Note: the PDK is modified. The flow below ran on ASAP7 with modified .lib files, in which the cells' delays, pin capacitances and power were randomly rescaled. The results are therefore not those of the original ASAP7. The other PDK files (.lef, .gds, wire RC) are unchanged.

--- src/rtl/prbs31_sat_counter.sv ---
// Saturating up-counter with synchronous clear.
// Clear has priority over increment.
module prbs31_sat_counter #(
  parameter int CNT_W = 16
) (
  input  logic             clk,
  input  logic             rst_n,
  input  logic             en_i,
  input  logic             clr_i,
  output logic [CNT_W-1:0] cnt_o
);

  logic [CNT_W-1:0] cnt_q;
  logic [CNT_W-1:0] cnt_d;

  // next count: clear, else increment until all-ones
  always_comb begin
    cnt_d = cnt_q;
    if (clr_i) begin
      cnt_d = '0;
    end else if (en_i && (cnt_q != '1)) begin
      cnt_d = cnt_q + CNT_W'(1);
    end
  end

  // count register
  always_ff @(posedge clk or negedge rst_n) begin
    if (!rst_n) begin
      cnt_q <= '0;
    end else begin
      cnt_q <= cnt_d;
    end
  end

  assign cnt_o = cnt_q;

endmodule

--- config.mk ---
export PLATFORM = asap7
export DESIGN_NAME = prbs31_sat_counter
export DESIGN_NICKNAME = d
export VERILOG_FILES = /design/src/rtl/prbs31_sat_counter.sv
export SDC_FILE = /design/constraint.sdc
export NUM_CORES = 1
export LEC_CHECK = 0
export ABC_AREA = 0
export BC_NLDM_LIB_FILES = /design/modified/asap7sc7p5t_AO_RVT_FF_nldm_211120.lib /design/modified/asap7sc7p5t_INVBUF_RVT_FF_nldm_220122.lib /design/modified/asap7sc7p5t_OA_RVT_FF_nldm_211120.lib /design/modified/asap7sc7p5t_SIMPLE_RVT_FF_nldm_211120.lib /design/modified/asap7sc7p5t_SEQ_RVT_FF_nldm_220123.lib
export BUFFER_PORTS_ARGS = -buffer_cell BUFx4_ASAP7_75t_R
export CAP_MARGIN = 10
export CORE_ASPECT_RATIO = 0.75
export CORE_MARGIN = 1.5
export CORE_UTILIZATION = 50
export CORNER = BC
export DETAILED_ROUTE_END_ITERATION = 8
export PLACE_DENSITY = 0.74
export SETUP_SLACK_MARGIN = 2.0
export SLEW_MARGIN = 20
export SYNTH_ARGS = -nofsm -noshare
export SYNTH_HDL_FRONTEND = slang
export SYNTH_SLANG_ARGS = --single-unit
export TNS_END_PERCENT = 50
--- constraint.sdc ---
# times in ps, capacitances in fF
create_clock -name clk -period 400 [get_ports clk]
set_input_delay 80 -clock clk [delete_from_list [all_inputs] [get_ports clk]]
set_output_delay 80 -clock clk [all_outputs]
set_load 0.5 [all_outputs]
--- asap7_excerpts/config.mk ---
# Some lines of asap7/config.mk
# The design's config.mk overrides what is set with ?=.
export DONT_USE_CELLS          = *x1p*_ASAP7* *xp*_ASAP7*
export DONT_USE_CELLS          += SDF* ICG*
export IO_PLACER_H             ?= M4
export IO_PLACER_V             ?= M5
export MIN_ROUTING_LAYER       ?= M2
export MIN_CLK_ROUTING_LAYER   ?= M4
export MAX_ROUTING_LAYER       ?= M7
--- asap7_excerpts/tech.lef ---
# Some lines of asap7/lef/asap7_tech_1x_201209.lef
LAYER M2
  TYPE ROUTING ;
  DIRECTION HORIZONTAL ;
  WIDTH 0.018 ;
  PITCH 0.045 0.036 ;
END M2
LAYER M3
  TYPE ROUTING ;
  DIRECTION VERTICAL ;
  PITCH 0.036 ;
  WIDTH 0.018 ;
END M3
LAYER M4
  TYPE ROUTING ;
  DIRECTION HORIZONTAL ;
  PITCH 0.048 ;
  WIDTH 0.024 ;
END M4
LAYER M5
  TYPE ROUTING ;
  DIRECTION VERTICAL ;
  PITCH 0.048 ;
  WIDTH 0.024 ;
END M5
LAYER M6
  TYPE ROUTING ;
  DIRECTION HORIZONTAL ;
  PITCH 0.064 ;
  WIDTH 0.032 ;
END M6
LAYER M7
  TYPE ROUTING ;
  DIRECTION VERTICAL ;
  PITCH 0.064 ;
  WIDTH 0.032 ;
  TYPE ROUTING ;
  DIRECTION VERTICAL ;
END M7
# Some lines of asap7/lef/asap7sc7p5t_28_R_1x_220121a.lef
SITE asap7sc7p5t
  CLASS CORE ;
  SIZE 0.054 BY 0.270 ;
END asap7sc7p5t
--- asap7_excerpts/setRC.tcl ---
# Some lines of asap7/setRC.tcl
# Resistance in kohm and capacitance in fF, per um of wire. Final timing uses extracted values instead.
set_layer_rc -layer M2 -resistance 4.62311E-02 -capacitance 1.84542E-01
set_layer_rc -layer M3 -resistance 3.63251E-02 -capacitance 1.53955E-01
set_layer_rc -layer M4 -resistance 2.03083E-02 -capacitance 1.89434E-01
set_layer_rc -layer M5 -resistance 1.93005E-02 -capacitance 1.71593E-01
set_layer_rc -layer M6 -resistance 1.18619E-02 -capacitance 1.76146E-01
set_layer_rc -layer M7 -resistance 1.25311E-02 -capacitance 1.47030E-01
set_wire_rc -signal -resistance 3.23151E-02 -capacitance 1.73323E-01
set_wire_rc -clock -resistance 5.13971E-02 -capacitance 1.44549E-01
--- asap7_excerpts/modified/cells.lib ---
/* modified .lib (not the original values) */
/* Excerpt of the modified library that the flow read. It holds, for a selection of cell families,
   the type with the most total area after synthesis (run 1). It also covers part of the worst setup
   path after synthesis (run 1). Some of that path's arcs have their delay table, with only the
   index points near the path's slews and loads. The other tables are samples, cut to their first
   index points. All files have the units and conditions of the first. Everything else is left out.
   */
/* /design/modified/asap7sc7p5t_AO_RVT_FF_nldm_211120.lib (modified) */
library (asap7sc7p5t_AO_RVT_FF_nldm_211120) {
  delay_model : table_lookup;
  capacitive_load_unit (1,ff);
  leakage_power_unit : "1pW";
  time_unit : "1ps";
  voltage_unit : "1V";
  input_threshold_pct_fall : 50;
  input_threshold_pct_rise : 50;
  nom_voltage : 0.77;
  output_threshold_pct_fall : 50;
  output_threshold_pct_rise : 50;
  slew_lower_threshold_pct_fall : 10;
  slew_lower_threshold_pct_rise : 10;
  slew_upper_threshold_pct_fall : 90;
  slew_upper_threshold_pct_rise : 90;
  lu_table_template (delay_template_7x7_x1) {
    variable_1 : input_net_transition;
    variable_2 : total_output_net_capacitance;
  }
  cell (AO21x1_ASAP7_75t_R) {
    area : 0.08748;
    leakage_power () {
      value : 122.202;
    }
    pin (Y) {
      direction : output;
      function : "(A1 * A2) + (B)";
      timing () {
        related_pin : "A1";
        timing_sense : positive_unate;
        timing_type : combinational;
        cell_rise (delay_template_7x7_x1) {
          index_1 ("5, 10");
          index_2 ("0.72, 1.44");
          values ( \
            "17.5969, 20.8431", \
            "18.8498, 22.1014" \
          );
        }
      }
    }
    pin (A1) {
      direction : input;
      capacitance : 0.434006;
    }
    pin (A2) {
      direction : input;
      capacitance : 0.443921;
    }
    pin (B) {
      direction : input;
      capacitance : 0.444124;
    }
  }
}
/* /design/modified/asap7sc7p5t_INVBUF_RVT_FF_nldm_220122.lib (modified) */
library (asap7sc7p5t_INVBUF_RVT_FF_nldm_211120) {
  lu_table_template (delay_template_7x7_x1) {
    variable_1 : input_net_transition;
    variable_2 : total_output_net_capacitance;
  }
  cell (BUFx2_ASAP7_75t_R) {
    area : 0.0729;
    leakage_power () {
      value : 138.296;
    }
    pin (Y) {
      direction : output;
      function : "A";
    }
    pin (A) {
      direction : input;
      capacitance : 0.4097;
    }
  }
  cell (BUFx3_ASAP7_75t_R) {
    area : 0.08748;
    pin (Y) {
      direction : output;
      function : "A";
      timing () {
        related_pin : "A";
        timing_sense : positive_unate;
        timing_type : combinational;
        cell_rise (delay_template_7x7_x1) {
          index_1 ("10, 20");
          index_2 ("1.44, 2.88, 5.76");
          values ( \
            "16.8036, 18.9153, 22.6104", \
            "20.2566, 22.3936, 26.1048" \
          );
        }
      }
    }
    pin (A) {
      direction : input;
      capacitance : 0.492394;
    }
  }
  cell (INVx1_ASAP7_75t_R) {
    area : 0.04374;
    leakage_power () {
      value : 27.3976;
    }
    pin (Y) {
      direction : output;
      function : "!A";
      timing () {
        related_pin : "A";
        timing_sense : negative_unate;
        timing_type : combinational;
        cell_rise (delay_template_7x7_x1) {
          index_1 ("5, 10, 20");
          index_2 ("0.72, 1.44, 2.88");
          values ( \
            "6.02323, 8.31348, 12.7982", \
            "7.73729, 10.2637, 14.7282", \
            "10.163, 13.5189, 18.8069" \
          );
        }
      }
    }
    pin (A) {
      direction : input;
      capacitance : 0.512787;
    }
  }
}
/* /design/modified/asap7sc7p5t_OA_RVT_FF_nldm_211120.lib (modified) */
library (asap7sc7p5t_OA_RVT_FF_nldm_211120) {
  lu_table_template (delay_template_7x7_x1) {
    variable_1 : input_net_transition;
    variable_2 : total_output_net_capacitance;
  }
  cell (OAI21x1_ASAP7_75t_R) {
    area : 0.11664;
    leakage_power () {
      value : 107.142;
    }
    pin (Y) {
      direction : output;
      function : "(!A1 * !A2) + (!B)";
      timing () {
        related_pin : "A1";
        timing_sense : negative_unate;
        timing_type : combinational;
        cell_rise (delay_template_7x7_x1) {
          index_1 ("5, 10");
          index_2 ("0.72, 1.44, 2.88");
          values ( \
            "14.1046, 17.6491, 24.5069", \
            "16.8896, 20.3785, 27.2573" \
          );
        }
      }
    }
    pin (A1) {
      direction : input;
      capacitance : 0.855055;
    }
    pin (A2) {
      direction : input;
      capacitance : 0.744455;
    }
    pin (B) {
      direction : input;
      capacitance : 0.951434;
    }
  }
}
/* /design/modified/asap7sc7p5t_SIMPLE_RVT_FF_nldm_211120.lib (modified) */
library (asap7sc7p5t_SIMPLE_RVT_FF_nldm_250407) {
  lu_table_template (delay_template_7x7) {
    variable_1 : input_net_transition;
    variable_2 : total_output_net_capacitance;
  }
  power_lut_template (power_template_7x7) {
    variable_1 : input_transition_time;
    variable_2 : total_output_net_capacitance;
  }
  cell (AND3x1_ASAP7_75t_R) {
    area : 0.08748;
    cell_leakage_power : 92.2097;
    leakage_power () {
      value : 92.2097;
    }
    pin (Y) {
      direction : output;
      function : "(A * B * C)";
      timing () {
        related_pin : "C";
        timing_sense : positive_unate;
        timing_type : combinational;
        cell_rise (delay_template_7x7) {
          index_1 ("20, 40, 80");
          index_2 ("0.72, 1.44, 2.88");
          values ( \
            "26.9837, 30.6885, 37.031", \
            "29.4362, 33.2445, 39.6948", \
            "33.2344, 37.1421, 43.6441" \
          );
        }
      }
      internal_power () {
        related_pin : "C";
        rise_power (power_template_7x7) {
          index_1 ("5, 10, 20");
          index_2 ("0.72, 1.44, 2.88");
          values ( \
            "0.365746, 0.375679, 0.387664", \
            "0.354961, 0.364787, 0.37681", \
            "0.344955, 0.351383, 0.362093" \
          );
        }
      }
    }
    pin (A) {
      direction : input;
      capacitance : 0.418126;
    }
    pin (B) {
      direction : input;
      capacitance : 0.391966;
    }
    pin (C) {
      direction : input;
      capacitance : 0.413067;
    }
  }
  cell (NAND2x1_ASAP7_75t_R) {
    area : 0.08748;
    cell_leakage_power : 123.409;
    leakage_power () {
      value : 123.409;
    }
    pin (Y) {
      direction : output;
      function : "(!A) + (!B)";
      timing () {
        related_pin : "B";
        timing_sense : negative_unate;
        timing_type : combinational;
        cell_rise (delay_template_7x7) {
          index_1 ("10, 20");
          index_2 ("0.72, 1.44");
          values ( \
            "10.6913, 13.5855", \
            "13.7633, 17.5908" \
          );
        }
      }
    }
    pin (A) {
      direction : input;
      capacitance : 0.744496;
    }
    pin (B) {
      direction : input;
      capacitance : 0.745579;
    }
  }
  cell (NOR2x1_ASAP7_75t_R) {
    area : 0.08748;
    cell_leakage_power : 72.4792;
    leakage_power () {
      value : 72.4792;
    }
    pin (Y) {
      direction : output;
      function : "(!A * !B)";
      timing () {
        related_pin : "A";
        timing_sense : negative_unate;
        timing_type : combinational;
        cell_rise (delay_template_7x7) {
          index_1 ("5, 10, 20");
          index_2 ("0.72, 1.44, 2.88");
          values ( \
            "8.3746, 10.7062, 15.2666", \
            "9.87886, 12.2849, 16.8681", \
            "11.8168, 14.6855, 19.7782" \
          );
        }
      }
    }
    pin (A) {
      direction : input;
      capacitance : 0.849763;
    }
    pin (B) {
      direction : input;
      capacitance : 0.861268;
    }
  }
  cell (OR4x1_ASAP7_75t_R) {
    area : 0.10206;
    cell_leakage_power : 78.5336;
    leakage_power () {
      value : 78.5336;
    }
    pin (Y) {
      direction : output;
      function : "(A) + (B) + (C) + (D)";
      timing () {
        related_pin : "C";
        timing_sense : positive_unate;
        timing_type : combinational;
        cell_fall (delay_template_7x7) {
          index_1 ("40, 80");
          index_2 ("2.88, 5.76, 11.52");
          values ( \
            "57.2002, 69.1341, 90.2231", \
            "64.4672, 76.6471, 98.1421" \
          );
        }
      }
      internal_power () {
        related_pin : "D";
        rise_power (power_template_7x7) {
          index_1 ("5, 10");
          index_2 ("0.72, 1.44");
          values ( \
            "0.327902, 0.338579", \
            "0.325062, 0.335915" \
          );
        }
      }
    }
    pin (A) {
      direction : input;
      capacitance : 0.617514;
    }
    pin (B) {
      direction : input;
      capacitance : 0.576826;
    }
    pin (C) {
      direction : input;
      capacitance : 0.575594;
    }
    pin (D) {
      direction : input;
      capacitance : 0.592616;
    }
  }
  cell (TIEHIx1_ASAP7_75t_R) {
    area : 0.04374;
    cell_leakage_power : 0.942682;
    leakage_power () {
      value : 0.942682;
    }
    pin (H) {
      direction : output;
      function : "1";
    }
  }
  cell (XNOR2x2_ASAP7_75t_R) {
    area : 0.16038;
    cell_leakage_power : 223.829;
    leakage_power () {
      value : 223.829;
    }
    pin (Y) {
      direction : output;
      function : "(A * B) + (!A * !B)";
      timing () {
        related_pin : "A";
        timing_sense : non_unate;
        timing_type : combinational;
        cell_rise (delay_template_7x7) {
          index_1 ("5, 10, 20");
          index_2 ("1.44, 2.88");
          values ( \
            "28.4074, 31.5137", \
            "29.9903, 33.104", \
            "32.7607, 35.8704" \
          );
        }
      }
    }
    pin (A) {
      direction : input;
      capacitance : 0.703456;
    }
    pin (B) {
      direction : input;
      capacitance : 0.659321;
    }
  }
}
/* /design/modified/asap7sc7p5t_SEQ_RVT_FF_nldm_220123.lib (modified) */
library (asap7sc7p5t_SEQ_RVT_FF_nldm_220123) {
  lu_table_template (delay_template_7x7) {
    variable_1 : input_net_transition;
    variable_2 : total_output_net_capacitance;
  }
  power_lut_template (passive_power_template_7x1) {
    variable_1 : input_transition_time;
  }
  cell (DFFASRHQNx1_ASAP7_75t_R) {
    area : 0.37908;
    leakage_power () {
      value : 232.619;
    }
    pin (QN) {
      direction : output;
      function : "IQN";
      timing () {
        related_pin : "CLK";
        timing_sense : non_unate;
        timing_type : rising_edge;
        cell_fall (delay_template_7x7) {
          index_1 ("5, 10, 20");
          index_2 ("2.88, 5.76");
          values ( \
            "83.6943, 100.938", \
            "86.4472, 103.686", \
            "91.4674, 108.707" \
          );
        }
      }
    }
    pin (CLK) {
      direction : input;
      capacitance : 0.437742;
      internal_power () {
        when : "(!D * !RESETN * !SETN * !QN)";
        rise_power (passive_power_template_7x1) {
          index_1 ("5, 10");
          values ( \
            "0.48168, 0.47471" \
          );
        }
      }
    }
    pin (D) {
      direction : input;
      capacitance : 0.542383;
    }
    pin (RESETN) {
      direction : input;
      capacitance : 0.698531;
    }
    pin (SETN) {
      direction : input;
      capacitance : 1.01308;
    }
    ff (IQN,IQNN) {
      clear : "!SETN";
      clocked_on : "CLK";
      next_state : "!D";
      preset : "!RESETN";
    }
  }
}
# results with the modified .lib
== Word level (Yosys, flattened, before mapping) ==
Index checks and enable logic that the tools add are counted.

* Word-level logic and storage cells: 7
* Output and inout port bits: 16
* Flip-flop bits (word level): 16

* Add/sub/neg operators: 1
* Equal/unequal tests: 1
* Reduce and logical (&&, ||, !) cells: 2
* Muxes and demuxes: 2

{| class="wikitable"
|+ Operators with widths
! kind !! count
|-
| two-way mux 16 bit || 2
|-
| adder 16 x 1 -> 16 bit (second input constant) || 1
|-
| != test 16 bit (second input constant) || 1
|-
| nonzero test 2 bit || 1
|-
| logical AND 1 bit || 1
|}

== Depth between registers and ports, before layout ==
Gate-level depths: netlist (run 1).

* Depth after elaboration: 4
* Gate-level depth with buffers: 7

== Worst setup path after synthesis (run 1) ==
Ideal clock, no wire load.

* Path kind: register -> register
* Start: register cnt_q[1] (netlist: cnt_o[1])
* End: register cnt_q[13] (netlist: cnt_o[13])
* Data arrival time: 291.4 ps
* Period minus slack after synthesis: 317.5 ps
* Stages on the path, launching flop included: 7
* Setup slack: 82.5 ps
* Required time: 373.8 ps
* Cell sequence: DFFASRHQNx1 > OR4x1 > OR3x2 > OR4x1 > NAND2x1 > AND3x1 > BUFx3

* Longest elaborated chain between the ends: 3
* Elaborated cells between the ends (all ways): 6

{| class="wikitable"
|+ RTL lines
! item !! RTL line !! text
|-
| from (decl) || 13 || <nowiki>logic [CNT_W-1:0] cnt_q;</nowiki>
|-
| from (signal assigned) || 31 || <nowiki>cnt_q <= cnt_d;</nowiki>
|-
| adder 16 x 1 -> 16 bit / != test 16 bit (equally long branches) || 22, 21 ||
|-
| two-way mux 16 bit / logical AND 1 bit (equally long branches) || 21 || <nowiki>end else if (en_i && (cnt_q != '1)) begin</nowiki>
|-
| two-way mux 16 bit / nonzero test 2 bit (equally long branches) || -- ||
|}

Several ways; a longest one is shown, not always the timed one. The select of a mux whose other input is x is not followed.
A chain may end at the register's enable or synchronous reset.

== Worst setup path in the final report (run 1) ==
* Start: register cnt_q[1] (netlist: cnt_o[1])
* End: register cnt_q[10] (netlist: cnt_o[10])

The elaborated chain is that of the path after synthesis.

== The excerpt's cells in the synthesized netlist (run 1) ==
{| class="wikitable"
|+ Instances and area
! cell !! count !! area (sq um)
|-
| DFFASRHQNx1 || 16 || 6.065
|-
| OR4x1 || 8 || 0.816
|-
| AND3x1 || 9 || 0.787
|-
| INVx1 || 18 || 0.787
|-
| NAND2x1 || 7 || 0.612
|-
| BUFx2 || 8 || 0.583
|-
| OAI21x1 || 4 || 0.467
|-
| AO21x1 || 5 || 0.437
|-
| XNOR2x2 || 2 || 0.321
|-
| BUFx3 || 2 || 0.175
|-
| NOR2x1 || 2 || 0.175
|-
| TIEHIx1 || 1 || 0.044
|-
| other types (11) || 21 || 2.187
|-
| all cells || 103 || 13.457
|}

== Cell delays on the worst setup path before layout (run 1) ==
Ideal clock, no wire load.

* Path kind: register -> register
* Clock arrival at the launching flip-flop: 0.0 ps

{| class="wikitable"
|+ Arcs
! cell !! pins !! edge in and out !! input transition (ps) !! output load (fF) !! arc delay (ps) !! arrival at the output (ps)
|-
| DFFASRHQNx1 || CLK->QN || rise->fall || 0.0 || 3.19 || 82.8 || 82.8
|-
| OR4x1 || C->Y || fall->fall || 50.7 || 3.00 || 59.6 || 142.5
|-
| OR3x2 || B->Y || fall->fall || 32.7 || 3.56 || 50.6 || 193.0
|-
| OR4x1 || D->Y || fall->fall || 23.7 || 1.13 || 44.5 || 237.5
|-
| NAND2x1 || B->Y || fall->rise || 19.1 || 0.41 || 11.9 || 249.4
|-
| AND3x1 || C->Y || rise->rise || 21.5 || 0.49 || 26.0 || 275.4
|-
| BUFx3 || A->Y || rise->rise || 11.3 || 0.54 || 15.9 || 291.4
|}

* Data arrival time: 291.4 ps
* Required time: 373.8 ps
* Setup slack: 82.5 ps

# results with the modified .lib
==> impl_results.html, run 1 <==
<table>
<tr><th>Metric</th><th>Value</th></tr>
<tr><th colspan="2">Run status</th></tr>
<tr><td>Result of the run</td><td>finished clean</td></tr>
<tr><th colspan="2">Timing</th></tr>
<tr><td>Achievable clock frequency</td><td>about 3100 MHz</td></tr>
<tr><td>Slew at the pin closest to its max-slew limit</td><td>between 60 and 70 ps</td></tr>
<tr><td>Unrepaired setup endpoints after global routing</td><td>false</td></tr>
<tr><td>Worst slew margin relative to its limit</td><td>0.8036</td></tr>
<tr><td>Min setup slack post-route</td><td>around 79 ps</td></tr>
<tr><td>Number of slew-limit violations in the final report</td><td>0</td></tr>
<tr><td>Number of setup violations in the final report</td><td>0</td></tr>
<tr><td>Worst clock skew on the final layout</td><td>between 2 and 3 ps</td></tr>
<tr><td>Number of hold violations in the final report</td><td>0</td></tr>
<tr><td>Final clock period utilization by the worst path</td><td>0.8030</td></tr>
<tr><td>Period minus WS final</td><td>321.2 ps</td></tr>
<tr><td>Final sum of negative setup slack</td><td>0 ps</td></tr>
<tr><th colspan="2">Cells and area</th></tr>
<tr><td>Multi-input logic area</td><td>~5.5 um2</td></tr>
<tr><td>Top library cells by usage in the layout, fill and taps aside</td><td>19 x BUFx4_ASAP7_75t_R, 18 x INVx1_ASAP7_75t_R, 16 x DFFASRHQNx1_ASAP7_75t_R, 16 x TIEHIx1_ASAP7_75t_R, 9 x AND3x1_ASAP7_75t_R</td></tr>
<tr><td># fillers</td><td>around 150</td></tr>
<tr><td>Final net count</td><td>between 100 and 150</td></tr>
<tr><td>Register area</td><td>6.065 um2</td></tr>
<tr><td>Commonest non-fill, non-tap cell in the layout</td><td>BUFx4_ASAP7_75t_R</td></tr>
<tr><td>Area Overhead vs Synth</td><td>22.00%</td></tr>
<tr><td>Fraction of layout cells with a size suffix above 1</td><td>0.2692</td></tr>
<tr><td>Number of standard cells in the final layout excluding fillers</td><td>~160</td></tr>
<tr><td>Flip-flop count of the largest register after layout</td><td>16</td></tr>
<tr><td>Antenna diode count</td><td>0</td></tr>
<tr><th colspan="2">Worst setup path</th></tr>
<tr><td>Critical path, cell by cell</td><td>OR4x1 &gt; OR3x2 &gt; OR3x1 &gt; OR2x2 &gt; AOI211x1</td></tr>
<tr><td>Reg2Reg Setup Slack</td><td>between 70 and 80 ps</td></tr>
<tr><td>Critical Path AT</td><td>roughly 340 ps</td></tr>
<tr><td>Capturing element type of the critical path</td><td>register</td></tr>
<tr><td>Delay contributed by the slowest stage of the critical path</td><td>between 90 and 100 ps</td></tr>
<tr><td>Number of logic stages on the critical path including buffering</td><td>5</td></tr>
<tr><td>Category of the worst setup path launch point</td><td>register</td></tr>
<tr><td>Setup CP Type</td><td>reg -&gt; reg</td></tr>
<tr><td>Critical-path top delay cell</td><td>DFFASRHQNx1_ASAP7_75t_R</td></tr>
<tr><td>Reg-to-reg critical path startpoint</td><td>cnt_o[1]</td></tr>
<tr><td>R2R Path End</td><td>cnt_o[10]</td></tr>
<tr><td>Capturing element of the worst setup path</td><td>cnt_o[10]</td></tr>
<tr><td>Worst Path Required</td><td>417 ps</td></tr>
<tr><td>Worst reg2reg path depth</td><td>5</td></tr>
<tr><td>Launching instance or port of the critical path</td><td>cnt_o[1]</td></tr>
<tr><td>Largest fanout on the critical path</td><td>6</td></tr>
<tr><td>Crit-path leading delay family</td><td>simple AND/OR/NAND/NOR gates</td></tr>
<tr><td>CP bufs+invs</td><td>0</td></tr>
<tr><th colspan="2">Power and ir drop</th></tr>
<tr><td>Leak Pwr</td><td>approximately 0.010 uW</td></tr>
<tr><td>P per Cell Area</td><td>approximately 6100 nW/um2</td></tr>
<tr><td>VDD IR max</td><td>around 2.1 mV</td></tr>
<tr><th colspan="2">Routing</th></tr>
<tr><td>Iteration count of the initial detailed-routing pass</td><td>3</td></tr>
<tr><td>Routed wl M4</td><td>about 20 um</td></tr>
<tr><td>DRC violation total after the first TritonRoute iteration</td><td>23</td></tr>
<tr><td>Final wirelength</td><td>about 230 um</td></tr>
<tr><td>M3 WL</td><td>107 um</td></tr>
<tr><td>Ratio of routed vias to standard cells</td><td>5.728</td></tr>
<tr><td>Detail-routed net length per standard cell</td><td>1.426 um</td></tr>
<tr><td>Vias post-DR</td><td>928</td></tr>
<tr><td>M2 layer wirelength in the final routing</td><td>roughly 93 um</td></tr>
<tr><td>Count of nets left with antenna violations after detail routing</td><td>0</td></tr>
<tr><td>Number of DRC violations after detailed routing</td><td>0</td></tr>
<tr><th colspan="2">Clock network</th></tr>
<tr><td>Count of buffers added by post-CTS timing repair for setup</td><td>0</td></tr>
<tr><td>Buffer type at the clock tree root</td><td>BUFx2_ASAP7_75t_R</td></tr>
<tr><td>Number of hold-repair buffers added at the cts stage</td><td>0</td></tr>
<tr><td>Max Buffers Root-to-Sink</td><td>2</td></tr>
<tr><td>Number of sinks on the clock net</td><td>16</td></tr>
<tr><td>Number of clock buffers inserted by TritonCTS</td><td>3</td></tr>
<tr><td>Resize count post-CTS</td><td>0</td></tr>
<tr><td>Worst-Skew Late Latency</td><td>around 40 ps</td></tr>
<tr><td>TritonCTS clock tree</td><td>done</td></tr>
<tr><td>CTS H-Tree Depth</td><td>1</td></tr>
<tr><td>Clock slew at the register clock pins of the worst setup and hold paths</td><td>around 24 ps</td></tr>
<tr><th colspan="2">Floorplan</th></tr>
<tr><td>Die area</td><td>approximately 67 um2</td></tr>
<tr><td>Starting utilization of the core area</td><td>0.5244</td></tr>
<tr><td>Top Ports</td><td>20</td></tr>
<tr><td># rows</td><td>16</td></tr>
<tr><td>Die Wd</td><td>8.990 um</td></tr>
<tr><td>Die height</td><td>7.493 um</td></tr>
<tr><td>Area of the placeable core</td><td>about 26 um2</td></tr>
<tr><th colspan="2">Global routing</th></tr>
<tr><td>Global-route usage over all layers</td><td>0.04402</td></tr>
<tr><td>Global-route wire length before repair</td><td>between 300 and 400 um</td></tr>
<tr><td>Vias in the first global route</td><td>859</td></tr>
<tr><td>Pin count of the biggest net entering global routing</td><td>17</td></tr>
<tr><td>Overflow after GRT</td><td>0</td></tr>
<tr><th colspan="2">Yosys</th></tr>
<tr><td>Post-synthesis async set-or-reset flop share</td><td>1.000</td></tr>
<tr><td>Synth Warn #</td><td>1</td></tr>
<tr><td>Per-instance average area after synthesis</td><td>between 0.1 and 0.15 um2</td></tr>
<tr><td>Register area share after synthesis</td><td>0.4507</td></tr>
<tr><td>Number of cells produced by synthesis</td><td>approximately 100</td></tr>
<tr><td>Dominant register cell in the synthesized netlist</td><td>DFFASRHQNx1_ASAP7_75t_R</td></tr>
<tr><td>Total of flip-flops plus latches after synthesis</td><td>16</td></tr>
<tr><td>Number of distinct standard cells referenced by the synthesized netlist</td><td>23</td></tr>
<tr><td>Post-synthesis instance area</td><td>roughly 13 um2</td></tr>
<tr><th colspan="2">Flow run</th></tr>
<tr><td>Total of max-cap violations</td><td>0</td></tr>
<tr><th colspan="2">Placement</th></tr>
<tr><td>DP Worst Slack</td><td>approximately 84 ps</td></tr>
<tr><td>Port bufs</td><td>19</td></tr>
<tr><td>Post-DP HPWL</td><td>roughly 190 um</td></tr>
<tr><td>Number of cells after detailed placement</td><td>158</td></tr>
<tr><td>Global placer's final weighted congestion</td><td>about 0.46</td></tr>
<tr><th colspan="2">Min path</th></tr>
<tr><td>Hold WC Path Type</td><td>in -&gt; async</td></tr>
</table>
-- logic make-up (layout without fill, tap and decap cells) --
kind of cell	Yosys count	after routing	synth area share
buffers and inverters	30	42	0.1343
AND/OR/NAND/NOR	40	40	0.2741
flip-flops	16	16	0.4507
other	1	16	0.003250
AO/OA/AOI/OAI	14	14	0.1138
XOR/XNOR	2	2	0.02384
-- worst register-to-register path, stage by stage, from the launching register on --
cell and delay, ps:
DFFASRHQNx1_ASAP7_75t_R 96, OR4x1_ASAP7_75t_R 62, OR3x2_ASAP7_75t_R 53, OR3x1_ASAP7_75t_R 41
OR2x2_ASAP7_75t_R 31, AOI211x1_ASAP7_75t_R 15
-- cell usage after synthesis, types with 3 or more instances --
cell | number | area share
AND2x2_ASAP7_75t_R | 3 | 0.020
AND3x1_ASAP7_75t_R | 9 | 0.059
AO21x1_ASAP7_75t_R | 5 | 0.033
BUFx2_ASAP7_75t_R | 8 | 0.043
DFFASRHQNx1_ASAP7_75t_R | 16 | 0.45
INVx1_ASAP7_75t_R | 18 | 0.059
NAND2x1_ASAP7_75t_R | 7 | 0.046
OAI21x1_ASAP7_75t_R | 4 | 0.035
OR3x1_ASAP7_75t_R | 7 | 0.046
OR4x1_ASAP7_75t_R | 8 | 0.061
-- cell type report --
class	count	share of cell area
clock buffers	4	0.02220
inverters	18	0.04796
multi-input cells	56	0.3375
flip-flops and latches	16	0.3694
well taps	32	0.05684
tie cells	16	0.04263
repair buffers	20	0.1234
-- layer usage --
layer | vias to the layer above | GRT usage | part of all wire
M1 | 364 | - | -
M2 | 498 | 0.09710 | 0.40
M3 | 49 | 0.08207 | 0.46
M4 | 17 | 0.02247 | 0.087
M5 | 0 | 0.01444 | 0.039
M6 | 0 | 0 | 0
M7 | - | 0 | 0
-- worst min path at each step --
stage | startpoint | endpoint | slack, ps | depth (start not counted)
after floorplan | rst_n | cnt_o[0] | 50 | 0
after global placement | cnt_o[15] | cnt_o[15] | 72 | 1
after detailed placement | cnt_o[15] | cnt_o[15] | 72 | 1
after CTS | rst_n | cnt_o[3] | 25 | 1
after global routing | rst_n | cnt_o[1] | 24 | 1
final | rst_n | cnt_o[1] | 26 | 1
-- through the flow --
step | utilization | instance area (um2) | total power [uW] | hold WS, ps
after detailed placement | 0.6256 | 16.05 | 60.29 | 72.11
after global placement | 0.6256 | 16.05 | 60.22 | 71.50
final | 0.6398 | 16.42 | 100.9 | 25.72
after CTS | 0.6398 | 16.42 | 101.7 | 25.24
after global routing | 0.6398 | 16.42 | 104.1 | 23.71
after floorplan | - | 14.11 | 57.34 | 49.74
-- power by group --
part	switching [uW]	internal, uW
registers	0.470	48.9
logic	4.86	4.34
clock network	16.5	25.8
total	21.8	79.1
Power figures use the tool's default switching activity.
==> run 2: changes to the inputs <==
--- a/config.mk
+++ b/config.mk
@@ -5,7 +5,7 @@
 export SDC_FILE = /design/constraint.sdc
 export NUM_CORES = 1
 export LEC_CHECK = 0
-export ABC_AREA = 0
+export ABC_AREA = 1
 export BC_NLDM_LIB_FILES = /design/modified/asap7sc7p5t_AO_RVT_FF_nldm_211120.lib /design/modified/asap7sc7p5t_INVBUF_RVT_FF_nldm_220122.lib /design/modified/asap7sc7p5t_OA_RVT_FF_nldm_211120.lib /design/modified/asap7sc7p5t_SIMPLE_RVT_FF_nldm_211120.lib /design/modified/asap7sc7p5t_SEQ_RVT_FF_nldm_220123.lib
 export BUFFER_PORTS_ARGS = -buffer_cell BUFx4_ASAP7_75t_R
 export CAP_MARGIN = 10
@@ -14,7 +14,7 @@
 export CORE_UTILIZATION = 50
 export CORNER = BC
 export DETAILED_ROUTE_END_ITERATION = 8
-export PLACE_DENSITY = 0.74
+export PLACE_DENSITY = 0.72
 export SETUP_SLACK_MARGIN = 2.0
 export SLEW_MARGIN = 20
 export SYNTH_ARGS = -nofsm -noshare
==> constraint.sdc (replaced) <==
# times in ps, capacitances in fF
create_clock -name clk -period 340 [get_ports clk]
set_input_delay 68 -clock clk [delete_from_list [all_inputs] [get_ports clk]]
set_output_delay 68 -clock clk [all_outputs]
set_load 0.5 [all_outputs]
# results with the modified .lib
==> run 2 against run 1 <==
Fmax grew 5.2%. Sequential share of layout area shrank 10 points. Worst hold slack lost 12 ps. Synthesized cell count grew 48%. Register-to-register slack lost 44 ps. Global-route usage grew 0.81 points. Via count grew 38%. Sequential power grew 73%. Non-clock buffer count grew 1.
==> impl_results.html, run 2 <==
<table>
<tr><th>Metric</th><th>Value</th></tr>
<tr><th colspan="2">Worst setup path</th></tr>
<tr><td>Largest fanout on the critical path</td><td>13</td></tr>
<tr><td>Category of the worst setup path launch point</td><td>register</td></tr>
<tr><td>Critical Path AT</td><td>roughly 330 ps</td></tr>
<tr><td>Crit-path leading delay family</td><td>flip-flops</td></tr>
<tr><td>Capturing element type of the critical path</td><td>register</td></tr>
<tr><td>Critical-path top delay cell</td><td>DFFASRHQNx1_ASAP7_75t_R</td></tr>
<tr><td>Critical path, cell by cell</td><td>NOR2x2 &gt; NAND2x2 &gt; NOR2x2 &gt; AOI21x1 &gt; BUFx3 &gt; XOR2x2 &gt; NOR2x1</td></tr>
<tr><td>Worst reg2reg path depth</td><td>7</td></tr>
<tr><td>Worst Path Required</td><td>360 ps</td></tr>
<tr><td>Dominant cell type by count on the critical path</td><td>NOR2x2_ASAP7_75t_R</td></tr>
<tr><td>Number of logic stages on the critical path including buffering</td><td>7</td></tr>
<tr><td>Setup CP Type</td><td>reg -&gt; reg</td></tr>
<tr><td>CP bufs+invs</td><td>1</td></tr>
<tr><td>Delay contributed by the slowest stage of the critical path</td><td>99 ps</td></tr>
<tr><th colspan="2">Routing</th></tr>
<tr><td>Number of DRC violations after detailed routing</td><td>0</td></tr>
<tr><td>Final wirelength</td><td>337 um</td></tr>
<tr><td>Vias post-DR</td><td>approximately 1300</td></tr>
<tr><td>Ratio of routed vias to standard cells</td><td>5.646</td></tr>
<tr><td>Iteration count of the initial detailed-routing pass</td><td>2</td></tr>
<tr><td>Count of nets left with antenna violations after detail routing</td><td>0</td></tr>
<tr><td>Detail-routed net length per standard cell</td><td>about 1.5 um</td></tr>
<tr><td>DRC violation total after the first TritonRoute iteration</td><td>17</td></tr>
<tr><th colspan="2">Placement</th></tr>
<tr><td>Post-DP HPWL</td><td>267.5 um</td></tr>
<tr><td>Global placer's final weighted congestion</td><td>a little over 0.5</td></tr>
<tr><td>Port bufs</td><td>19</td></tr>
<tr><th colspan="2">Power and ir drop</th></tr>
<tr><td>Combinational Power Share</td><td>0.325</td></tr>
<tr><td>Leak Pwr</td><td>~0.016 uW</td></tr>
<tr><td>Cell internal power dissipation</td><td>130.3 uW</td></tr>
<tr><td>Net Switching</td><td>roughly 50 uW</td></tr>
<tr><td>Sequential power share</td><td>0.474</td></tr>
<tr><td>Overall power of the completed layout</td><td>180.6 uW</td></tr>
<tr><td>P per Cell Area</td><td>around 8000 nW/um2</td></tr>
<tr><td>Switching power share of the total</td><td>0.2785</td></tr>
<tr><td>Part of the power in the clock network</td><td>0.201</td></tr>
<tr><td>VDD IR max</td><td>2.189 mV</td></tr>
<tr><th colspan="2">Floorplan</th></tr>
<tr><td># rows</td><td>19</td></tr>
<tr><td>Top Ports</td><td>20</td></tr>
<tr><td>Area of the placeable core</td><td>~36 um2</td></tr>
<tr><td>Die height</td><td>between 8 and 9 um</td></tr>
<tr><td>Starting utilization of the core area</td><td>0.5211</td></tr>
<tr><td>Die area</td><td>about 84 um2</td></tr>
<tr><td>Die Wd</td><td>slightly above 10 um</td></tr>
<tr><th colspan="2">Global routing</th></tr>
<tr><td>Pin count of the biggest net entering global routing</td><td>20</td></tr>
<tr><td>Global-route wire length before repair</td><td>between 500 and 600 um</td></tr>
<tr><td>Overflow after GRT</td><td>0</td></tr>
<tr><td>Global-route usage over all layers</td><td>0.05210</td></tr>
<tr><td>Vias in the first global route</td><td>roughly 1200</td></tr>
<tr><th colspan="2">Timing</th></tr>
<tr><td>Number of hold violations in the final report</td><td>0</td></tr>
<tr><td>Worst clock skew on the final layout</td><td>around 3.1 ps</td></tr>
<tr><td>Achievable clock frequency</td><td>3275 MHz</td></tr>
<tr><td>Slew at the pin closest to its max-slew limit</td><td>approximately 65 ps</td></tr>
<tr><td>Number of slew-limit violations in the final report</td><td>0</td></tr>
<tr><td>Min Hold Slack</td><td>around 13 ps</td></tr>
<tr><td>Final clock period utilization by the worst path</td><td>0.8979</td></tr>
<tr><td>Final sum of negative setup slack</td><td>0 ps</td></tr>
<tr><td>Period minus WS final</td><td>just over 300 ps</td></tr>
<tr><td>Worst slew margin relative to its limit</td><td>0.7979</td></tr>
<tr><td>Number of setup violations in the final report</td><td>0</td></tr>
<tr><td>Unrepaired setup endpoints after global routing</td><td>false</td></tr>
<tr><th colspan="2">Yosys</th></tr>
<tr><td>Cells taking the most area after synthesis</td><td>DFFASRHQNx1_ASAP7_75t_R 32%, NOR2x1_ASAP7_75t_R 15%, NAND2x1_ASAP7_75t_R 11%, AOI21x1_ASAP7_75t_R 10%, NOR2x2_ASAP7_75t_R 10%</td></tr>
<tr><td>Synthesized-area fraction occupied by adder cells</td><td>0</td></tr>
<tr><td>Number of cells produced by synthesis</td><td>roughly 150</td></tr>
<tr><td>Number of distinct standard cells referenced by the synthesized netlist</td><td>18</td></tr>
<tr><td>Dominant register cell in the synthesized netlist</td><td>DFFASRHQNx1_ASAP7_75t_R</td></tr>
<tr><td>Synth Warn #</td><td>1</td></tr>
<tr><td>Total of flip-flops plus latches after synthesis</td><td>16</td></tr>
<tr><td>Synth top cells by count</td><td>32 x NOR2x1_ASAP7_75t_R, 25 x INVx1_ASAP7_75t_R, 23 x NAND2x1_ASAP7_75t_R</td></tr>
<tr><td>Post-synthesis instance area</td><td>between 15 and 20 um2</td></tr>
<tr><td>Cell accounting for the most synthesized area</td><td>DFFASRHQNx1_ASAP7_75t_R</td></tr>
<tr><td>Synthesized-area fraction occupied by and/or/nand/nor cells</td><td>0.4402</td></tr>
<tr><td>Xor and xnor fraction of the mapped netlist area</td><td>0.01696</td></tr>
<tr><td>Most frequent cell after synthesis</td><td>NOR2x1_ASAP7_75t_R</td></tr>
<tr><td>Top cell type's share of synthesized area</td><td>0.3207</td></tr>
<tr><td>Per-instance average area after synthesis</td><td>about 0.12 um2</td></tr>
<tr><td>Register area share after synthesis</td><td>0.3207</td></tr>
<tr><td>Compound-gate portion of the synthesized area</td><td>0.1449</td></tr>
<tr><td>Post-synthesis async set-or-reset flop share</td><td>1.000</td></tr>
<tr><td>Combinational family with the most area after synthesis</td><td>simple AND/OR/NAND/NOR gates</td></tr>
<tr><th colspan="2">Clock network</th></tr>
<tr><td>Clock slew at the register clock pins of the worst setup and hold paths</td><td>around 25 ps</td></tr>
<tr><td>Resize count post-CTS</td><td>0</td></tr>
<tr><td>Number of hold-repair buffers added at the cts stage</td><td>0</td></tr>
<tr><td>TritonCTS clock tree</td><td>done</td></tr>
<tr><td>Number of clock buffers inserted by TritonCTS</td><td>3</td></tr>
<tr><td>Max Buffers Root-to-Sink</td><td>2</td></tr>
<tr><td>CTS H-Tree Depth</td><td>1</td></tr>
<tr><td>Buffer type at the clock tree root</td><td>BUFx2_ASAP7_75t_R</td></tr>
<tr><td>Worst-Skew Late Latency</td><td>roughly 40 ps</td></tr>
<tr><td>Count of buffers added by post-CTS timing repair for setup</td><td>0</td></tr>
<tr><td>Number of sinks on the clock net</td><td>16</td></tr>
<tr><th colspan="2">Cells and area</th></tr>
<tr><td>Fraction of layout cells with a size suffix above 1</td><td>0.2181</td></tr>
<tr><td>Antenna diode count</td><td>0</td></tr>
<tr><td>Final net count</td><td>roughly 190</td></tr>
<tr><td>Top library cells by usage in the layout, fill and taps aside</td><td>32 x NOR2x1_ASAP7_75t_R, 25 x INVx1_ASAP7_75t_R, 23 x NAND2x1_ASAP7_75t_R, 19 x BUFx4_ASAP7_75t_R, 17 x AOI21x1_ASAP7_75t_R</td></tr>
<tr><td>Area Overhead vs Synth</td><td>20.43%</td></tr>
<tr><td>Flip-flop count of the largest register after layout</td><td>16</td></tr>
<tr><td>Commonest non-fill, non-tap cell in the layout</td><td>NOR2x1_ASAP7_75t_R</td></tr>
<tr><td>Util after Layout</td><td>0.6276</td></tr>
<tr><th colspan="2">Min path</th></tr>
<tr><td>Hold WC Path Type</td><td>in -&gt; async</td></tr>
<tr><th colspan="2">Run status</th></tr>
<tr><td>Result of the run</td><td>finished clean</td></tr>
<tr><th colspan="2">Flow run</th></tr>
<tr><td>Total of max-cap violations</td><td>0</td></tr>
</table>
[run 2: cell types whose count changed after synthesis, sizes merged, moves of 8 or more]
cell   previous run  this run
NOR2              3        45
AOI21             2        17
OR3               8         0
NAND2             7        24
BUF              12         3
OR4               8         0
INV              18        26
[run 2: through the flow]
step | instances | area [um2] | setup WS [ps]
finish | 226 | 22.77 | 34.70
global route | 226 | 22.77 | 22.32
global placement | 223 | 22.56 | 44.88
CTS | 226 | 22.77 | 35.02
detailed placement | 223 | 22.56 | 37.68
floorplan | 167 | 19.57 | 55.16
[run 2: power by group through the flow]
stage / clock [uW] / sequential, uW / combinational [uW]
detailed placement: 0 / 88.1 / 59.1
global placement: 0 / 87.9 / 58.8
CTS: 37.6 / 85.8 / 59.2
global route: 39.3 / 86.2 / 61.6
finish: 36.3 / 85.7 / 58.6
floorplan: 0 / 87.4 / 40.2
[run 2: layer usage]
layer  global-route usage  routed length, um
M2                 0.1195                140
M3                 0.1018                165
M4                0.02500                 25
M5               0.006653                  6
M6                      0                  0
M7                      0                  0
[run 2: layout make-up]
class / instances / area, um2
Fill cell: 228 / 13.52
Multi-Input combinational cell: 106 / 11.39
Sequential cell: 16 / 6.065
Timing Repair Buffer: 21 / 2.114
Inverter: 26 / 1.181
Tap cell: 38 / 1.108
Tie cell: 16 / 0.6998
Clock buffer: 3 / 0.2187
[run 2: path summary, 6_finish.rpt]
check | start | to | slack, ps
min | rst_n | cnt_o[15] | 13
max in group asynchronous | rst_n | cnt_o[0] | 310
max | cnt_o[0] | cnt_o[0] | 35
min reg2reg | cnt_o[13] | cnt_o[13] | 88
min in group clk | clr_i | cnt_o[0] | 52
max reg2reg | cnt_o[0] | cnt_o[0] | 35
[run 2: kinds of logic (layout without fill, tap and decap cells)]
family	Yosys count	in the layout
AOI/OAI and AO/OA	24	24
xor gates and xnor gates	2	2
buffers and inverters	29	50
DFF	16	16
other	1	16
and+or+nand+nor	80	80
==> run 3: changes to the inputs <==
--- a/config.mk
+++ b/config.mk
@@ -8,14 +8,15 @@
 export ABC_AREA = 1
 export BC_NLDM_LIB_FILES = /design/modified/asap7sc7p5t_AO_RVT_FF_nldm_211120.lib /design/modified/asap7sc7p5t_INVBUF_RVT_FF_nldm_220122.lib /design/modified/asap7sc7p5t_OA_RVT_FF_nldm_211120.lib /design/modified/asap7sc7p5t_SIMPLE_RVT_FF_nldm_211120.lib /design/modified/asap7sc7p5t_SEQ_RVT_FF_nldm_220123.lib
 export BUFFER_PORTS_ARGS = -buffer_cell BUFx4_ASAP7_75t_R
-export CAP_MARGIN = 10
+export CAP_MARGIN = 20
 export CORE_ASPECT_RATIO = 0.75
 export CORE_MARGIN = 1.5
 export CORE_UTILIZATION = 50
 export CORNER = BC
 export DETAILED_ROUTE_END_ITERATION = 8
 export PLACE_DENSITY = 0.72
-export SETUP_SLACK_MARGIN = 2.0
+export RECOVER_POWER = 100
+export SETUP_SLACK_MARGIN = 20.0
 export SLEW_MARGIN = 20
 export SYNTH_ARGS = -nofsm -noshare
 export SYNTH_HDL_FRONTEND = slang
# results with the modified .lib
==> run 3 against run 2 <==
Fmax down 2.5%. Routed wire length unchanged. Global-route usage unchanged. Sequential cell count unchanged. Clock skew about the same. Worst hold slack about the same. Critical path depth up 1. Largest cell class unchanged. Power down 0.23%.
==> impl_results.html, run 3 (synthesis results as in run 2) <==
<table>
<tr><th>Metric</th><th>Value</th></tr>
<tr><th colspan="2">Routing</th></tr>
<tr><td>Routed wl M4</td><td>about 25 um</td></tr>
<tr><td>Final wirelength</td><td>around 340 um</td></tr>
<tr><td>M3 WL</td><td>165 um</td></tr>
<tr><td>Iteration count of the initial detailed-routing pass</td><td>2</td></tr>
<tr><td>DRC violation total after the first TritonRoute iteration</td><td>17</td></tr>
<tr><td>Vias post-DR</td><td>around 1300</td></tr>
<tr><td>Detail-routed net length per standard cell</td><td>~1.5 um</td></tr>
<tr><td>M2 layer wirelength in the final routing</td><td>roughly 140 um</td></tr>
<tr><td>Ratio of routed vias to standard cells</td><td>5.673</td></tr>
<tr><td>Count of nets left with antenna violations after detail routing</td><td>0</td></tr>
<tr><td>Number of DRC violations after detailed routing</td><td>0</td></tr>
<tr><th colspan="2">Timing</th></tr>
<tr><td>Period minus WS final</td><td>313.2 ps</td></tr>
<tr><td>Worst slew margin relative to its limit</td><td>0.7979</td></tr>
<tr><td>Slew at the pin closest to its max-slew limit</td><td>between 60 and 70 ps</td></tr>
<tr><td>Final clock period utilization by the worst path</td><td>0.9211</td></tr>
<tr><td>Number of slew-limit violations in the final report</td><td>0</td></tr>
<tr><td>Unrepaired setup endpoints after global routing</td><td>false</td></tr>
<tr><td>Number of hold violations in the final report</td><td>0</td></tr>
<tr><td>Number of setup violations in the final report</td><td>0</td></tr>
<tr><td>Final sum of negative setup slack</td><td>0 ps</td></tr>
<tr><td>Worst clock skew on the final layout</td><td>3.133 ps</td></tr>
<tr><td>Achievable clock frequency</td><td>3193 MHz</td></tr>
<tr><th colspan="2">Floorplan</th></tr>
<tr><td>Top Ports</td><td>20</td></tr>
<tr><td>Starting utilization of the core area</td><td>0.5211</td></tr>
<tr><td>Area of the placeable core</td><td>roughly 36 um2</td></tr>
<tr><td>Die Wd</td><td>between 10 and 15 um</td></tr>
<tr><td>Die height</td><td>roughly 8.3 um</td></tr>
<tr><td># rows</td><td>19</td></tr>
<tr><td>Die area</td><td>between 80 and 90 um2</td></tr>
<tr><th colspan="2">Power and ir drop</th></tr>
<tr><td>Sequential power share</td><td>0.475</td></tr>
<tr><td>P per Cell Area</td><td>7938 nW/um2</td></tr>
<tr><td>VDD IR max</td><td>around 2.2 mV</td></tr>
<tr><td>Switching power share of the total</td><td>0.2788</td></tr>
<tr><td>Part of the power in the clock network</td><td>0.202</td></tr>
<tr><td>Combinational Power Share</td><td>0.323</td></tr>
<tr><td>Cell internal power dissipation</td><td>129.9 uW</td></tr>
<tr><td>Leak Pwr</td><td>0.01564 uW</td></tr>
<tr><td>Net Switching</td><td>around 50 uW</td></tr>
<tr><th colspan="2">Run status</th></tr>
<tr><td>Result of the run</td><td>finished clean</td></tr>
<tr><th colspan="2">Worst setup path</th></tr>
<tr><td>Capturing element type of the critical path</td><td>register</td></tr>
<tr><td>Worst Path Required</td><td>between 300 and 400 ps</td></tr>
<tr><td>Reg2Reg Setup Slack</td><td>between 20 and 30 ps</td></tr>
<tr><td>Largest fanout on the critical path</td><td>10</td></tr>
<tr><td>Worst reg2reg path depth</td><td>8</td></tr>
<tr><td>Category of the worst setup path launch point</td><td>register</td></tr>
<tr><td>Setup CP Type</td><td>reg -&gt; reg</td></tr>
<tr><td>Critical Path AT</td><td>between 300 and 400 ps</td></tr>
<tr><th colspan="2">Flow run</th></tr>
<tr><td>Total of max-cap violations</td><td>0</td></tr>
<tr><th colspan="2">Cells and area</th></tr>
<tr><td>Antenna diode count</td><td>0</td></tr>
<tr><td>Commonest non-fill, non-tap cell in the layout</td><td>NOR2x1_ASAP7_75t_R</td></tr>
<tr><td>Top library cells by usage in the layout, fill and taps aside</td><td>32 x NOR2x1_ASAP7_75t_R, 25 x INVx1_ASAP7_75t_R, 23 x NAND2x1_ASAP7_75t_R, 18 x BUFx4_ASAP7_75t_R, 17 x AOI21x1_ASAP7_75t_R</td></tr>
<tr><td>Fraction of layout cells with a size suffix above 1</td><td>0.2181</td></tr>
<tr><td>Number of standard cells in the final layout excluding fillers</td><td>around 230</td></tr>
<tr><td>Final net count</td><td>around 190</td></tr>
<tr><td>Multi-input logic area</td><td>between 10 and 15 um2</td></tr>
<tr><td>Area Overhead vs Synth</td><td>20.05%</td></tr>
<tr><td>Flip-flop count of the largest register after layout</td><td>16</td></tr>
<tr><td>Register area</td><td>approximately 6.1 um2</td></tr>
<tr><td># fillers</td><td>around 230</td></tr>
<tr><td>Util after Layout</td><td>0.6256</td></tr>
<tr><th colspan="2">Clock network</th></tr>
<tr><td>Number of sinks on the clock net</td><td>16</td></tr>
<tr><td>TritonCTS clock tree</td><td>done</td></tr>
<tr><td>Buffer type at the clock tree root</td><td>BUFx2_ASAP7_75t_R</td></tr>
<tr><td>Worst-Skew Late Latency</td><td>between 30 and 40 ps</td></tr>
<tr><td>Number of hold-repair buffers added at the cts stage</td><td>0</td></tr>
<tr><td>Count of buffers added by post-CTS timing repair for setup</td><td>0</td></tr>
<tr><td>Number of clock buffers inserted by TritonCTS</td><td>3</td></tr>
<tr><td>CTS H-Tree Depth</td><td>1</td></tr>
<tr><td>Clock slew at the register clock pins of the worst setup and hold paths</td><td>about 25 ps</td></tr>
<tr><td>Max Buffers Root-to-Sink</td><td>2</td></tr>
<tr><td>Resize count post-CTS</td><td>0</td></tr>
<tr><th colspan="2">Global routing</th></tr>
<tr><td>Global-route usage over all layers</td><td>0.05210</td></tr>
<tr><td>Vias in the first global route</td><td>about 1200</td></tr>
<tr><td>Pin count of the biggest net entering global routing</td><td>20</td></tr>
<tr><td>Overflow after GRT</td><td>0</td></tr>
<tr><td>Global-route wire length before repair</td><td>about 570 um</td></tr>
<tr><th colspan="2">Placement</th></tr>
<tr><td>Post-DP HPWL</td><td>about 270 um</td></tr>
<tr><td>Port bufs</td><td>19</td></tr>
<tr><td>Global placer's final weighted congestion</td><td>roughly 0.50</td></tr>
<tr><td>Number of cells after detailed placement</td><td>223</td></tr>
<tr><th colspan="2">Min path</th></tr>
<tr><td>Hold WC Path Type</td><td>in -&gt; async</td></tr>
</table>
-- run 3: changes by cell type in the layout (fill, tap and decap cells not counted) --
cell / previous run / this run
BUFx2_ASAP7_75t_R: 3 / 5
BUFx3_ASAP7_75t_R: 2 / 1
BUFx4_ASAP7_75t_R: 19 / 18
INVx2_ASAP7_75t_R: 0 / 1
INVx4_ASAP7_75t_R: 1 / 0
-- run 3: per-layer routing --
| metal | GRT usage | vias to the layer above | share of wire |
|---|---|---|---|
| M1 | - | 518 | - |
| M2 | 0.1195 | 715 | 0.42 |
| M3 | 0.1018 | 38 | 0.49 |
| M4 | 0.02500 | 11 | 0.074 |
| M5 | 0.006653 | 0 | 0.018 |
| M6 | 0 | 0 | 0 |
| M7 | 0 | - | 0 |
-- run 3: stage by stage --
stage                     hold slack (ps)  area (um2)  worst slack (ps)  total power (uW)
after CTS                           12.74       22.77             35.02             182.6
after floorplan                     37.74       19.57             55.16             127.5
after global routing                11.13       22.70             12.18             186.7
after global placement              66.56       22.56             44.88             146.6
final                               13.36       22.70             26.84             180.2
after detailed placement            66.37       22.56             37.68             147.1
-- run 3: worst paths after layout --
check / to / startpoint
worst max register to register: cnt_o[10] / cnt_o[0]
worst min-delay path: cnt_o[15] / rst_n
min in group clk: cnt_o[0] / clr_i
max in group asynchronous: cnt_o[0] / rst_n
worst max-delay path: cnt_o[10] / cnt_o[0]
worst min register to register: cnt_o[13] / cnt_o[13]
-- run 3: power by group through the flow --
stage               Clock (uW)  Sequential, uW  Combinational [uW]
finish                    36.3            85.7                58.2
global route              39.3            86.2                61.1
CTS                       37.6            85.8                59.2
detailed placement           0            88.1                59.1
global placement             0            87.9                58.8
floorplan                    0            87.4                40.2
-- run 3: cell type report --
cell class / instances / area share
clock buffers: 3 / 0.009634
inverters: 26 / 0.05074
multi-input cells: 106 / 0.5016
flip-flops and latches: 16 / 0.2672
well taps: 38 / 0.04881
tie cells: 16 / 0.03083
repair buffers: 21 / 0.09120
-- run 3: critical path: stages, from the launching register on --
cell and delay, ps:
DFFASRHQNx1_ASAP7_75t_R 99, NOR2x2_ASAP7_75t_R 24, NAND2x2_ASAP7_75t_R 27, NOR2x2_ASAP7_75t_R 26
AOI21x1_ASAP7_75t_R 24, NOR2x2_ASAP7_75t_R 23, INVx2_ASAP7_75t_R 40, NOR2x2_ASAP7_75t_R 17
NOR2x2_ASAP7_75t_R 10
